**src/rtl/seg7_scan_reader.sv**
```systemverilog
// Observes a multiplexed 4-digit active-low 7-segment bus and rebuilds
// the 3-bit digit shown in each slot, one registered frame per full scan.
module seg7_scan_reader #(
    parameter int STABLE_CYCLES = 4,
    parameter int TIMEOUT       = 1024
) (
    input  logic        clk,
    input  logic        rst_n,
    input  logic        seg_a,
    input  logic        seg_b,
    input  logic        seg_c,
    input  logic        seg_d,
    input  logic        seg_e,
    input  logic        seg_f,
    input  logic        seg_g,
    input  logic        seg_dp,
    input  logic [3:0]  an,
    output logic [11:0] digits,
    output logic [3:0]  blanks,
    output logic [3:0]  errs,
    output logic        frame_valid,
    output logic        scan_lost
);

    typedef enum logic {SETTLE, HOLD} state_t;

    localparam logic [7:0]  STAB_MAX = 8'(STABLE_CYCLES - 1);
    localparam logic [15:0] TO_MAX   = 16'(TIMEOUT);

    state_t      state_q, state_d;
    logic [11:0] s1_q, s2_q, prev_q;
    logic [7:0]  cnt_q, cnt_d;
    logic [15:0] to_q, to_d;
    logic [3:0]  mask_q, mask_d;
    logic        pend_q, pend_d;
    logic [11:0] slot_val_q, slot_val_d;
    logic [3:0]  slot_blank_q, slot_blank_d;
    logic [3:0]  slot_err_q, slot_err_d;
    logic [11:0] digits_q, digits_d;
    logic [3:0]  blanks_q, blanks_d;
    logic [3:0]  errs_q, errs_d;
    logic        fv_q, fv_d;
    logic        lost_q, lost_d;

    logic [2:0] dec_val;
    logic       dec_blank;
    logic       dec_err;
    logic [3:0] an_sel;
    logic       one_hot;
    logic       stable;
    logic       cap;
    logic       to_hit;
    logic [3:0] mask_base;

    always_comb begin
        dec_val   = 3'd0;
        dec_blank = 1'b0;
        dec_err   = 1'b0;
        if (!s2_q[0]) begin
            dec_err = 1'b1;
        end else begin
            unique case (s2_q[7:1])
                7'b0000001: dec_val = 3'd0;
                7'b1001111: dec_val = 3'd1;
                7'b0010010: dec_val = 3'd2;
                7'b0000110: dec_val = 3'd3;
                7'b1001100: dec_val = 3'd4;
                7'b0100100: dec_val = 3'd5;
                7'b0100000: dec_val = 3'd6;
                7'b0001111: dec_val = 3'd7;
                7'b1111111: dec_blank = 1'b1;
                default:    dec_err = 1'b1;
            endcase
        end
    end

    assign an_sel  = ~s2_q[11:8];
    assign one_hot = $onehot(an_sel);
    assign stable  = (s2_q == prev_q);

    always_comb begin
        state_d      = state_q;
        cnt_d        = cnt_q;
        cap          = 1'b0;
        to_d         = to_q;
        lost_d       = lost_q;
        to_hit       = 1'b0;
        slot_val_d   = slot_val_q;
        slot_blank_d = slot_blank_q;
        slot_err_d   = slot_err_q;
        digits_d     = digits_q;
        blanks_d     = blanks_q;
        errs_d       = errs_q;
        fv_d         = pend_q;

        unique case (state_q)
            SETTLE: begin
                if (!stable) begin
                    cnt_d = 8'd0;
                end else if (cnt_q != STAB_MAX) begin
                    cnt_d = cnt_q + 8'd1;
                end
                if (stable && cnt_d == STAB_MAX && one_hot) begin
                    cap     = 1'b1;
                    state_d = HOLD;
                end
            end
            HOLD: begin
                if (!stable) begin
                    state_d = SETTLE;
                    cnt_d   = 8'd0;
                end
            end
            default: state_d = SETTLE;
        endcase

        if (cap) begin
            to_d   = 16'd0;
            lost_d = 1'b0;
        end else if (to_q != TO_MAX) begin
            to_d = to_q + 16'd1;
            if (to_d == TO_MAX) begin
                lost_d = 1'b1;
                to_hit = 1'b1;
            end
        end

        for (int i = 0; i < 4; i++) begin
            if (cap && an_sel[i]) begin
                slot_val_d[3*i +: 3] = dec_val;
                slot_blank_d[i]      = dec_blank;
                slot_err_d[i]        = dec_err;
            end
        end

        // A pending frame or a timeout restarts collection from empty
        mask_base = (pend_q || to_hit) ? 4'd0 : mask_q;
        mask_d    = mask_base | (cap ? an_sel : 4'd0);
        pend_d    = cap && (mask_d == 4'hF);

        if (pend_q) begin
            digits_d = slot_val_q;
            blanks_d = slot_blank_q;
            errs_d   = slot_err_q;
        end
    end

    always_ff @(posedge clk or negedge rst_n) begin
        if (!rst_n) begin
            state_q      <= SETTLE;
            s1_q         <= '0;
            s2_q         <= '0;
            prev_q       <= '0;
            cnt_q        <= '0;
            to_q         <= '0;
            mask_q       <= '0;
            pend_q       <= 1'b0;
            slot_val_q   <= '0;
            slot_blank_q <= '0;
            slot_err_q   <= '0;
            digits_q     <= '0;
            blanks_q     <= '0;
            errs_q       <= '0;
            fv_q         <= 1'b0;
            lost_q       <= 1'b0;
        end else begin
            state_q      <= state_d;
            s1_q         <= {an, seg_a, seg_b, seg_c, seg_d,
                             seg_e, seg_f, seg_g, seg_dp};
            s2_q         <= s1_q;
            prev_q       <= s2_q;
            cnt_q        <= cnt_d;
            to_q         <= to_d;
            mask_q       <= mask_d;
            pend_q       <= pend_d;
            slot_val_q   <= slot_val_d;
            slot_blank_q <= slot_blank_d;
            slot_err_q   <= slot_err_d;
            digits_q     <= digits_d;
            blanks_q     <= blanks_d;
            errs_q       <= errs_d;
            fv_q         <= fv_d;
            lost_q       <= lost_d;
        end
    end

    assign digits      = digits_q;
    assign blanks      = blanks_q;
    assign errs        = errs_q;
    assign frame_valid = fv_q;
    assign scan_lost   = lost_q;

endmodule

```
**config.mk**
```make
export PLATFORM = asap7
export DESIGN_NAME = seg7_scan_reader
export DESIGN_NICKNAME = d
export VERILOG_FILES = /design/src/rtl/seg7_scan_reader.sv
export SDC_FILE = /design/constraint.sdc
export NUM_CORES = 1
export LEC_CHECK = 0
export BUFFER_PORTS_ARGS = -buffer_cell BUFx2_ASAP7_75t_R
export CORE_ASPECT_RATIO = 1.1
export CORE_UTILIZATION = 60
export CORNER = BC
export DETAILED_ROUTE_END_ITERATION = 10
export PLACE_DENSITY = 0.81
export RECOVER_POWER = 50
export SLEW_MARGIN = 20
export SYNTH_ARGS = -nofsm -noshare
export SYNTH_HDL_FRONTEND = slang
export SYNTH_SLANG_ARGS = --single-unit
export TNS_END_PERCENT = 30
```
**constraint.sdc**
```tcl
# times in ps, capacitances in fF
create_clock -name clk -period 370 [get_ports clk]
set_input_delay 74 -clock clk [delete_from_list [all_inputs] [get_ports clk]]
set_output_delay 74 -clock clk [all_outputs]
set_load 5 [all_outputs]
```
==> results of run 1 <==
==> worst max path at each step <==
stage,slack [ps],endpoint
5_1_grt,55,to_q[7]
3_3_place_gp,75,slot_blank_q[1]
2_1_floorplan,101,slot_blank_q[0]
4_1_cts,66,slot_val_q[4]
6_report,62,to_q[7]
3_5_place_dp,70,slot_val_q[4]
==> registers in the layout, indices dropped and copies added (netlist names) <==
name and cells:
frame_valid 1, slot_err_q 4, blanks 4, to_q 16, slot_val_q 12, slot_blank_q 4
mask_q 4, s2_q 12, fv_d 1, s1_q 12, digits 12, errs 4
cnt_q 8, state_q 1, scan_lost 1, prev_q 12
==> cell usage after synthesis, types with 2 or more instances <==
master,n,area share
OA22x2_ASAP7_75t_R,4,0.0079
OAI21x1_ASAP7_75t_R,13,0.021
BUFx3_ASAP7_75t_R,4,0.0047
AND4x1_ASAP7_75t_R,14,0.019
OR3x1_ASAP7_75t_R,11,0.013
OA21x2_ASAP7_75t_R,36,0.050
BUFx2_ASAP7_75t_R,12,0.012
XNOR2x2_ASAP7_75t_R,15,0.033
OA211x2_ASAP7_75t_R,6,0.0095
AND5x1_ASAP7_75t_R,2,0.0032
OR3x4_ASAP7_75t_R,2,0.0036
AO21x1_ASAP7_75t_R,15,0.018
AND2x2_ASAP7_75t_R,14,0.017
OR4x1_ASAP7_75t_R,5,0.0069
XOR2x2_ASAP7_75t_R,8,0.017
OA31x2_ASAP7_75t_R,10,0.030
BUFx6f_ASAP7_75t_R,3,0.0059
NOR2x1_ASAP7_75t_R,8,0.0095
AO31x2_ASAP7_75t_R,10,0.032
OR2x2_ASAP7_75t_R,2,0.0024
DFFASRHQNx1_ASAP7_75t_R,108,0.55
NAND2x1_ASAP7_75t_R,29,0.034
AND3x1_ASAP7_75t_R,27,0.032
AOI21x1_ASAP7_75t_R,4,0.0063
INVx1_ASAP7_75t_R,76,0.045
==> per-layer routing <==
layer,wire length [um],part of all wire,GRT usage,vias to the layer above
M3,590,0.54,0.177,234
M6,0,0,0,0
M5,18,0.017,0.0202,0
M4,98,0.090,0.0237,19
M2,379,0.35,0.171,2426
M7,0,0,0,-
M1,-,-,-,1645
==> layout make-up <==
class | instances | area [um2]
inverter | 76 | 3.32
multi-input combinational | 242 | 27.8
fill | 584 | 35.1
tie | 108 | 4.72
clock buffer | 11 | 1.22
timing repair buffer | 43 | 3.19
tap | 84 | 2.45
sequential | 108 | 40.9
clock inverter | 4 | 0.612
==> power by group <==
group,total [W],switching [W],internal (W),leakage [nW]
sequential,0.000289,0.00000620,0.000283,11.5
combinational,0.0000450,0.0000296,0.0000153,27.3
clock,0.000235,0.000146,0.0000891,1.27
==> metrics by stage <==
| step | utilization | power, W |
|---|---|---|
| 6_report | 0.706 | 0.000569 |
| 5_1_grt | 0.706 | 0.000586 |
| 4_1_cts | 0.707 | 0.000571 |
| 3_5_place_dp | 0.692 | 0.000343 |
| 3_3_place_gp | 0.692 | 0.000342 |
| 2_1_floorplan | - | 0.000328 |
==> cell families (layout without fill, tap and decap cells) <==
group           count (synthesis)  after routing
compound gates                101            101
flops                         108            108
xor+xnor                       23             23
other cells                     1            108
buf+inv                        96            134
simple gates                  118            118
==> flow_results.xml, run 1 <==
<?xml version="1.0" encoding="UTF-8"?>
<metrics>
  <group name="final_layout">
    <metric name="drive_gt1_frac" unit="">0.284</metric>
    <metric name="finish.cell_count_without_fillers" unit="">676</metric>
    <metric name="final_cell_mix" unit="">DFFASRHQNx1_ASAP7_75t_R (108), TIEHIx1_ASAP7_75t_R (108), INVx1_ASAP7_75t_R (76)</metric>
    <metric name="post-route-cell-area" unit="um2">84.3</metric>
    <metric name="antennaDiodeCount" unit="">0</metric>
    <metric name="count_of_nets_after_finishing" unit="">602</metric>
    <metric name="layout-area-overhead-vs-synth" unit="%">14.0</metric>
  </group>
  <group name="critical_path">
    <metric name="timing.rr.end" unit="">to_q[7]</metric>
    <metric name="slowest_delay" unit="ps">70</metric>
    <metric name="crit_path_cell_trace" unit="">OR5x1 &gt; XNOR2x2 &gt; OA211x2 &gt; AND3x1 &gt; NAND2x2 &gt; OA211x2</metric>
    <metric name="endpoint_kind" unit="">flop</metric>
    <metric name="path_class" unit="">reg2reg</metric>
    <metric name="cp.depth" unit="">6</metric>
    <metric name="slowest_stage" unit="">DFFASRHQNx1_ASAP7_75t_R</metric>
    <metric name="reg2reg_setup_slack" unit="ps">62</metric>
    <metric name="critPathLaunch" unit="">cnt_q[0]</metric>
    <metric name="worstPathMaxFanout" unit="">26</metric>
    <metric name="cpMostUsedCell" unit="">OA211x2_ASAP7_75t_R</metric>
    <metric name="worstRegToRegCells" unit="">6</metric>
    <metric name="critical_path.n_buffers_inverters" unit="">0</metric>
    <metric name="cp_data_arrival_time" unit="ps">354</metric>
    <metric name="path_delay_family" unit="">simple AND/OR/NAND/NOR gates</metric>
    <metric name="crit_path_start_kind" unit="">flop</metric>
    <metric name="rr_startpoint" unit="">cnt_q[0]</metric>
    <metric name="worstPathRequired" unit="ps">415</metric>
  </group>
  <group name="timing">
    <metric name="final_hold_viol_count" unit="">0</metric>
    <metric name="post-route-min-period" unit="ps">308</metric>
    <metric name="worst-slew-pin-transition" unit="ps">163</metric>
    <metric name="drv_slew" unit="">0</metric>
    <metric name="setup_repair_after_global_routing_missed_its_margin" unit="">false</metric>
    <metric name="timing_limited_maximum_frequency" unit="GHz">3.24</metric>
    <metric name="worst_clock_skew" unit="ps">3.94</metric>
    <metric name="final.setup.tns" unit="ps">0</metric>
    <metric name="holdWs" unit="ps">20.2</metric>
    <metric name="fin_crit_sh" unit="">0.833</metric>
    <metric name="total_of_endpoints_with_negative_setup_slack_in_the_final_report" unit="">0</metric>
    <metric name="relSlewSlack" unit="">0.491</metric>
    <metric name="finalWorstSetupSlack" unit="ps">61.7</metric>
  </group>
  <group name="outcome">
    <metric name="run_status" unit="">complete, no violations</metric>
  </group>
  <group name="cts">
    <metric name="root_buffer" unit="">BUFx4_ASAP7_75t_R</metric>
    <metric name="tritoncts_buffer_count" unit="">9</metric>
    <metric name="postCtsHoldBufs" unit="">0</metric>
    <metric name="h-tree-depth" unit="">3</metric>
    <metric name="cts.path.max_buffers" unit="">2</metric>
    <metric name="cts.repair.resized" unit="">0</metric>
    <metric name="cts.clk_slew.worst_paths" unit="ps">23</metric>
    <metric name="clk-insertion-delay-late" unit="ps">50</metric>
    <metric name="cts.repair_timing.setup_buffer_count" unit="">0</metric>
    <metric name="cts_num_sinks" unit="">108</metric>
    <metric name="tritoncts" unit="">built</metric>
  </group>
  <group name="placed_design">
    <metric name="placedCellCount" unit="">661</metric>
    <metric name="gpl.final_weighted_congestion" unit="">0.532</metric>
    <metric name="placed_cell_areas" unit="um2">82.6</metric>
    <metric name="detailedPlacementHpwl" unit="um">806</metric>
    <metric name="placement.io_buffers" unit="">35</metric>
    <metric name="dp_worst_setup_slack" unit="ps">70.4</metric>
  </group>
  <group name="min_path">
    <metric name="hp-class" unit="">in2reg</metric>
    <metric name="min_delay_path_depth" unit="">1</metric>
    <metric name="worst_hold_path.endpoint" unit="">s1_q[3]</metric>
    <metric name="hold_path_startpoint" unit="">seg_e</metric>
  </group>
  <group name="global_route">
    <metric name="grt_pass1_wl" unit="um">1830</metric>
    <metric name="grt_usage" unit="">0.0805</metric>
    <metric name="grt_remaining_overflow" unit="">0</metric>
    <metric name="grt_max_degree" unit="">48</metric>
    <metric name="number_of_global_route_vias_before_repair" unit="">4038</metric>
  </group>
  <group name="die">
    <metric name="fp-row-count" unit="">42</metric>
    <metric name="floorplan.die.width" unit="um">12.6</metric>
    <metric name="io_pins" unit="">36</metric>
    <metric name="coreArea" unit="um2">119</metric>
    <metric name="initial_core_util" unit="">0.619</metric>
    <metric name="floorplan.die.height" unit="um">13.6</metric>
    <metric name="design.die.area" unit="um2">172</metric>
  </group>
  <group name="route">
    <metric name="drc_errors" unit="">0</metric>
    <metric name="avgRoutedWirePerCell" unit="um">1.61</metric>
    <metric name="drt.antenna.violating_nets" unit="">0</metric>
    <metric name="dr.first_iter.drc_count" unit="">125</metric>
    <metric name="dr_total_vias" unit="">4324</metric>
    <metric name="routed_wirelength" unit="um">1090</metric>
    <metric name="drt_first_pass_iters" unit="">3</metric>
    <metric name="vias_per_cell" unit="">6.40</metric>
  </group>
  <group name="synthesis">
    <metric name="most_used_dff_post_synth" unit="">DFFASRHQNx1_ASAP7_75t_R</metric>
    <metric name="yosysWarnings" unit="">1</metric>
    <metric name="ys_ff_latch" unit="">108</metric>
    <metric name="yosys.area_share.xor_xnor" unit="">0.0499</metric>
    <metric name="synth_comb_area_leader" unit="">compound AO/OA/AOI/OAI gates</metric>
    <metric name="sequential_fraction_of_the_synthesis_area" unit="">0.554</metric>
    <metric name="syn_inst" unit="">447</metric>
    <metric name="synth_area_per_cell" unit="um2">0.165</metric>
    <metric name="post_synthesis_share_of_cell_area_spent_on_full_adders_half_adders_and_majority_gates" unit="">0</metric>
    <metric name="synth-compound-area-share" unit="">0.179</metric>
    <metric name="synth_cell_type_count" unit="">34</metric>
    <metric name="synthSimpleGateAreaFrac" unit="">0.148</metric>
    <metric name="syn_area" unit="um2">73.9</metric>
    <metric name="async_flop_share" unit="">1.00</metric>
  </group>
  <group name="pwr">
    <metric name="vdd_ir_max" unit="mV">3.25</metric>
    <metric name="powerDensity" unit="nW/um2">6740</metric>
    <metric name="power.leakage" unit="nW">40.1</metric>
  </group>
  <group name="flow_run">
    <metric name="maxCapViolCount" unit="">0</metric>
  </group>
</metrics>
No activity file was read; power rests on OpenSTA's default activity.
==> run 2: changes to the inputs <==
--- a/config.mk
+++ b/config.mk
@@ -7,10 +7,10 @@
 export LEC_CHECK = 0
 export BUFFER_PORTS_ARGS = -buffer_cell BUFx2_ASAP7_75t_R
 export CORE_ASPECT_RATIO = 1.1
-export CORE_UTILIZATION = 60
+export CORE_UTILIZATION = 55
 export CORNER = BC
 export DETAILED_ROUTE_END_ITERATION = 10
-export PLACE_DENSITY = 0.81
+export PLACE_DENSITY = 0.78
 export RECOVER_POWER = 50
 export SLEW_MARGIN = 20
 export SYNTH_ARGS = -nofsm -noshare
==> constraint.sdc (replaced) <==
# times in ps, capacitances in fF
create_clock -name clk -period 270 [get_ports clk]
set_input_delay 54 -clock clk [delete_from_list [all_inputs] [get_ports clk]]
set_output_delay 54 -clock clk [all_outputs]
set_load 5 [all_outputs]
==> run 2 against run 1 <==
  * Global-route usage fell by 0.14 points
  * Critical path depth rose by 1
  * First-iteration DRC count fell by 53%
  * Sequential power rose by 36%
  * Final area rose by 3.7%
  * Flip-flop and latch count did not move
  * Register-to-register slack got worse by 55 ps
  * Via count rose by 1.4%
  * Critical endpoint is now slot_err_q[1]
==> flow_results.xml, run 2 (same netlist as run 1, synthesis figures left out) <==
<?xml version="1.0" encoding="UTF-8"?>
<metrics>
  <group name="outcome">
    <metric name="run_status" unit="">complete, no violations</metric>
  </group>
  <group name="cts">
    <metric name="root_buffer" unit="">BUFx4_ASAP7_75t_R</metric>
    <metric name="clk-insertion-delay-late" unit="ps">50</metric>
    <metric name="cts.path.max_buffers" unit="">2</metric>
    <metric name="cts.clk_slew.worst_paths" unit="ps">24</metric>
    <metric name="tritoncts_buffer_count" unit="">9</metric>
    <metric name="cts_num_sinks" unit="">108</metric>
    <metric name="tritoncts" unit="">built</metric>
    <metric name="h-tree-depth" unit="">3</metric>
  </group>
  <group name="min_path">
    <metric name="min_delay_path_depth" unit="">2</metric>
    <metric name="hold_path_startpoint" unit="">seg_dp</metric>
    <metric name="worst_hold_path.endpoint" unit="">s1_q[0]</metric>
    <metric name="hp-class" unit="">in2reg</metric>
  </group>
  <group name="timing">
    <metric name="post-route-min-period" unit="ps">263</metric>
    <metric name="total_of_endpoints_with_negative_setup_slack_in_the_final_report" unit="">0</metric>
    <metric name="final_hold_viol_count" unit="">0</metric>
    <metric name="finalWorstSetupSlack" unit="ps">6.73</metric>
    <metric name="final.setup.tns" unit="ps">0</metric>
    <metric name="relSlewSlack" unit="">0.362</metric>
    <metric name="fin_crit_sh" unit="">0.975</metric>
    <metric name="setup_repair_after_global_routing_missed_its_margin" unit="">false</metric>
    <metric name="worst_clock_skew" unit="ps">4.25</metric>
    <metric name="drv_slew" unit="">0</metric>
    <metric name="worst-slew-pin-transition" unit="ps">204</metric>
    <metric name="holdWs" unit="ps">11.6</metric>
    <metric name="timing_limited_maximum_frequency" unit="GHz">3.80</metric>
  </group>
  <group name="global_route">
    <metric name="grt_remaining_overflow" unit="">0</metric>
    <metric name="grt_usage" unit="">0.0791</metric>
    <metric name="number_of_global_route_vias_before_repair" unit="">4061</metric>
    <metric name="grt_pass1_wl" unit="um">1900</metric>
    <metric name="grt_max_degree" unit="">59</metric>
  </group>
  <group name="critical_path">
    <metric name="critical_path.n_buffers_inverters" unit="">1</metric>
    <metric name="path_delay_family" unit="">compound AO/OA/AOI/OAI gates</metric>
    <metric name="path_class" unit="">reg2reg</metric>
    <metric name="crit_path_start_kind" unit="">flop</metric>
    <metric name="worstPathMaxFanout" unit="">23</metric>
    <metric name="reg2reg_setup_slack" unit="ps">7</metric>
    <metric name="endpoint_kind" unit="">flop</metric>
    <metric name="worstPathRequired" unit="ps">306</metric>
    <metric name="slowest_stage" unit="">OR5x2_ASAP7_75t_R</metric>
    <metric name="crit_path_cell_trace" unit="">OR5x2 &gt; OR2x2 &gt; AO222x2 &gt; AOI21x1 &gt; BUFx6f &gt; AO31x2 &gt; OA31x2</metric>
    <metric name="timing.rr.end" unit="">slot_err_q[1]</metric>
    <metric name="cp_data_arrival_time" unit="ps">299</metric>
    <metric name="worstRegToRegCells" unit="">7</metric>
    <metric name="rr_startpoint" unit="">cnt_q[0]</metric>
    <metric name="slowest_delay" unit="ps">51</metric>
  </group>
  <group name="final_layout">
    <metric name="finish.cell_count_without_fillers" unit="">714</metric>
    <metric name="largest_register_ff_count" unit="">16</metric>
    <metric name="final_cell_mix" unit="">DFFASRHQNx1_ASAP7_75t_R (108), TIEHIx1_ASAP7_75t_R (108), INVx1_ASAP7_75t_R (76)</metric>
    <metric name="count_of_nets_after_finishing" unit="">635</metric>
    <metric name="layout-area-overhead-vs-synth" unit="%">18.3</metric>
    <metric name="antennaDiodeCount" unit="">0</metric>
    <metric name="drive_gt1_frac" unit="">0.323</metric>
    <metric name="registers.top_by_ff_count" unit="">to_q</metric>
    <metric name="n_fill_cell" unit="">625</metric>
  </group>
  <group name="die">
    <metric name="design.die.area" unit="um2">185</metric>
    <metric name="coreArea" unit="um2">131</metric>
    <metric name="floorplan.die.width" unit="um">13.1</metric>
    <metric name="initial_core_util" unit="">0.565</metric>
    <metric name="io_pins" unit="">36</metric>
    <metric name="floorplan.die.height" unit="um">14.2</metric>
    <metric name="fp-row-count" unit="">44</metric>
  </group>
  <group name="route">
    <metric name="dr_total_vias" unit="">4385</metric>
    <metric name="drt.antenna.violating_nets" unit="">0</metric>
    <metric name="routed_wirelength" unit="um">1130</metric>
    <metric name="vias_per_cell" unit="">6.14</metric>
    <metric name="dr.first_iter.drc_count" unit="">59</metric>
    <metric name="drc_errors" unit="">0</metric>
    <metric name="drt_first_pass_iters" unit="">4</metric>
    <metric name="avgRoutedWirePerCell" unit="um">1.59</metric>
  </group>
  <group name="placed_design">
    <metric name="placedCellCount" unit="">685</metric>
    <metric name="detailedPlacementHpwl" unit="um">818</metric>
    <metric name="dp_worst_setup_slack" unit="ps">5.75</metric>
    <metric name="placement.io_buffers" unit="">35</metric>
    <metric name="gpl.final_weighted_congestion" unit="">0.529</metric>
  </group>
  <group name="pwr">
    <metric name="vdd_ir_max" unit="mV">4.50</metric>
    <metric name="powerDensity" unit="nW/um2">9290</metric>
    <metric name="power.leakage" unit="nW">43.5</metric>
    <metric name="power.total" unit="W">0.000813</metric>
  </group>
  <group name="flow_run">
    <metric name="maxCapViolCount" unit="">0</metric>
  </group>
</metrics>
-- run 2: cell count changes in the layout (fill, tap and decap cells not counted), sizes merged --
cell	delta
INV	+1
BUF	+32
NAND2	+1
-- run 2: per-stage QoR --
stage               area, um2  utilization
floorplan                78.6            -
global placement         84.6        0.646
detailed placement       84.6        0.646
CTS                      87.5        0.668
global route             87.4        0.668
finish                   87.4        0.668
-- run 2: area by class of cell --
class	instances	area [um2]	area share
flip-flops and latches	108	40.9	0.468
multi-input cells	243	27.9	0.319
repair buffers	75	5.90	0.0675
tie cells	108	4.72	0.0540
inverters	76	3.32	0.0380
well taps	88	2.57	0.0293
clock buffers	11	1.33	0.0152
clock inverters	5	0.714	0.00817
-- run 2: repair_timing --
| action | CTS | global route |
|---|---|---|
| resized for setup | 0 | 1 |
| setup endpoints to repair | 0 | 19 |
| hold buffers | 12 | 0 |
| endpoints found under the hold margin | 12 | 0 |
| setup buffers | 0 | 0 |
-- run 2: worst max path at each step --
stage | startpoint | end | slack, ps | depth (start not counted)
detailed placement | cnt_q[4] | slot_blank_q[0] | 6 | 6
global placement | cnt_q[0] | slot_err_q[0] | 9 | 6
floorplan | cnt_q[0] | slot_blank_q[0] | 1 | 9
finish | cnt_q[0] | slot_err_q[1] | 7 | 7
CTS | cnt_q[4] | slot_err_q[1] | 0.4 | 6
global route | cnt_q[4] | to_q[7] | 1 | 6
-- run 2: worst reg2reg max path, stage by stage, from the launching register on --
cell	delay (ps)
DFFASRHQNx1_ASAP7_75t_R	45
OR5x2_ASAP7_75t_R	51
OR2x2_ASAP7_75t_R	21
AO222x2_ASAP7_75t_R	30
AOI21x1_ASAP7_75t_R	28
BUFx6f_ASAP7_75t_R	28
AO31x2_ASAP7_75t_R	25
OA31x2_ASAP7_75t_R	21
-- run 2: routing by layer --
metal / track usage / vias up / wire [um]
M1: - / 1713 / -
M2: 0.181 / 2473 / 423
M3: 0.165 / 180 / 607
M4: 0.0220 / 19 / 84
M5: 0.0198 / 0 / 18
M6: 0 / 0 / 0
M7: 0 / - / 0
-- run 2: power by group --
group	leakage, nW	switching, W	internal, W
Clock	1.46	0.000210	0.000137
Combinational	30.5	0.0000449	0.0000266
Sequential	11.5	0.00000597	0.000387
Total	43.5	0.000261	0.000551
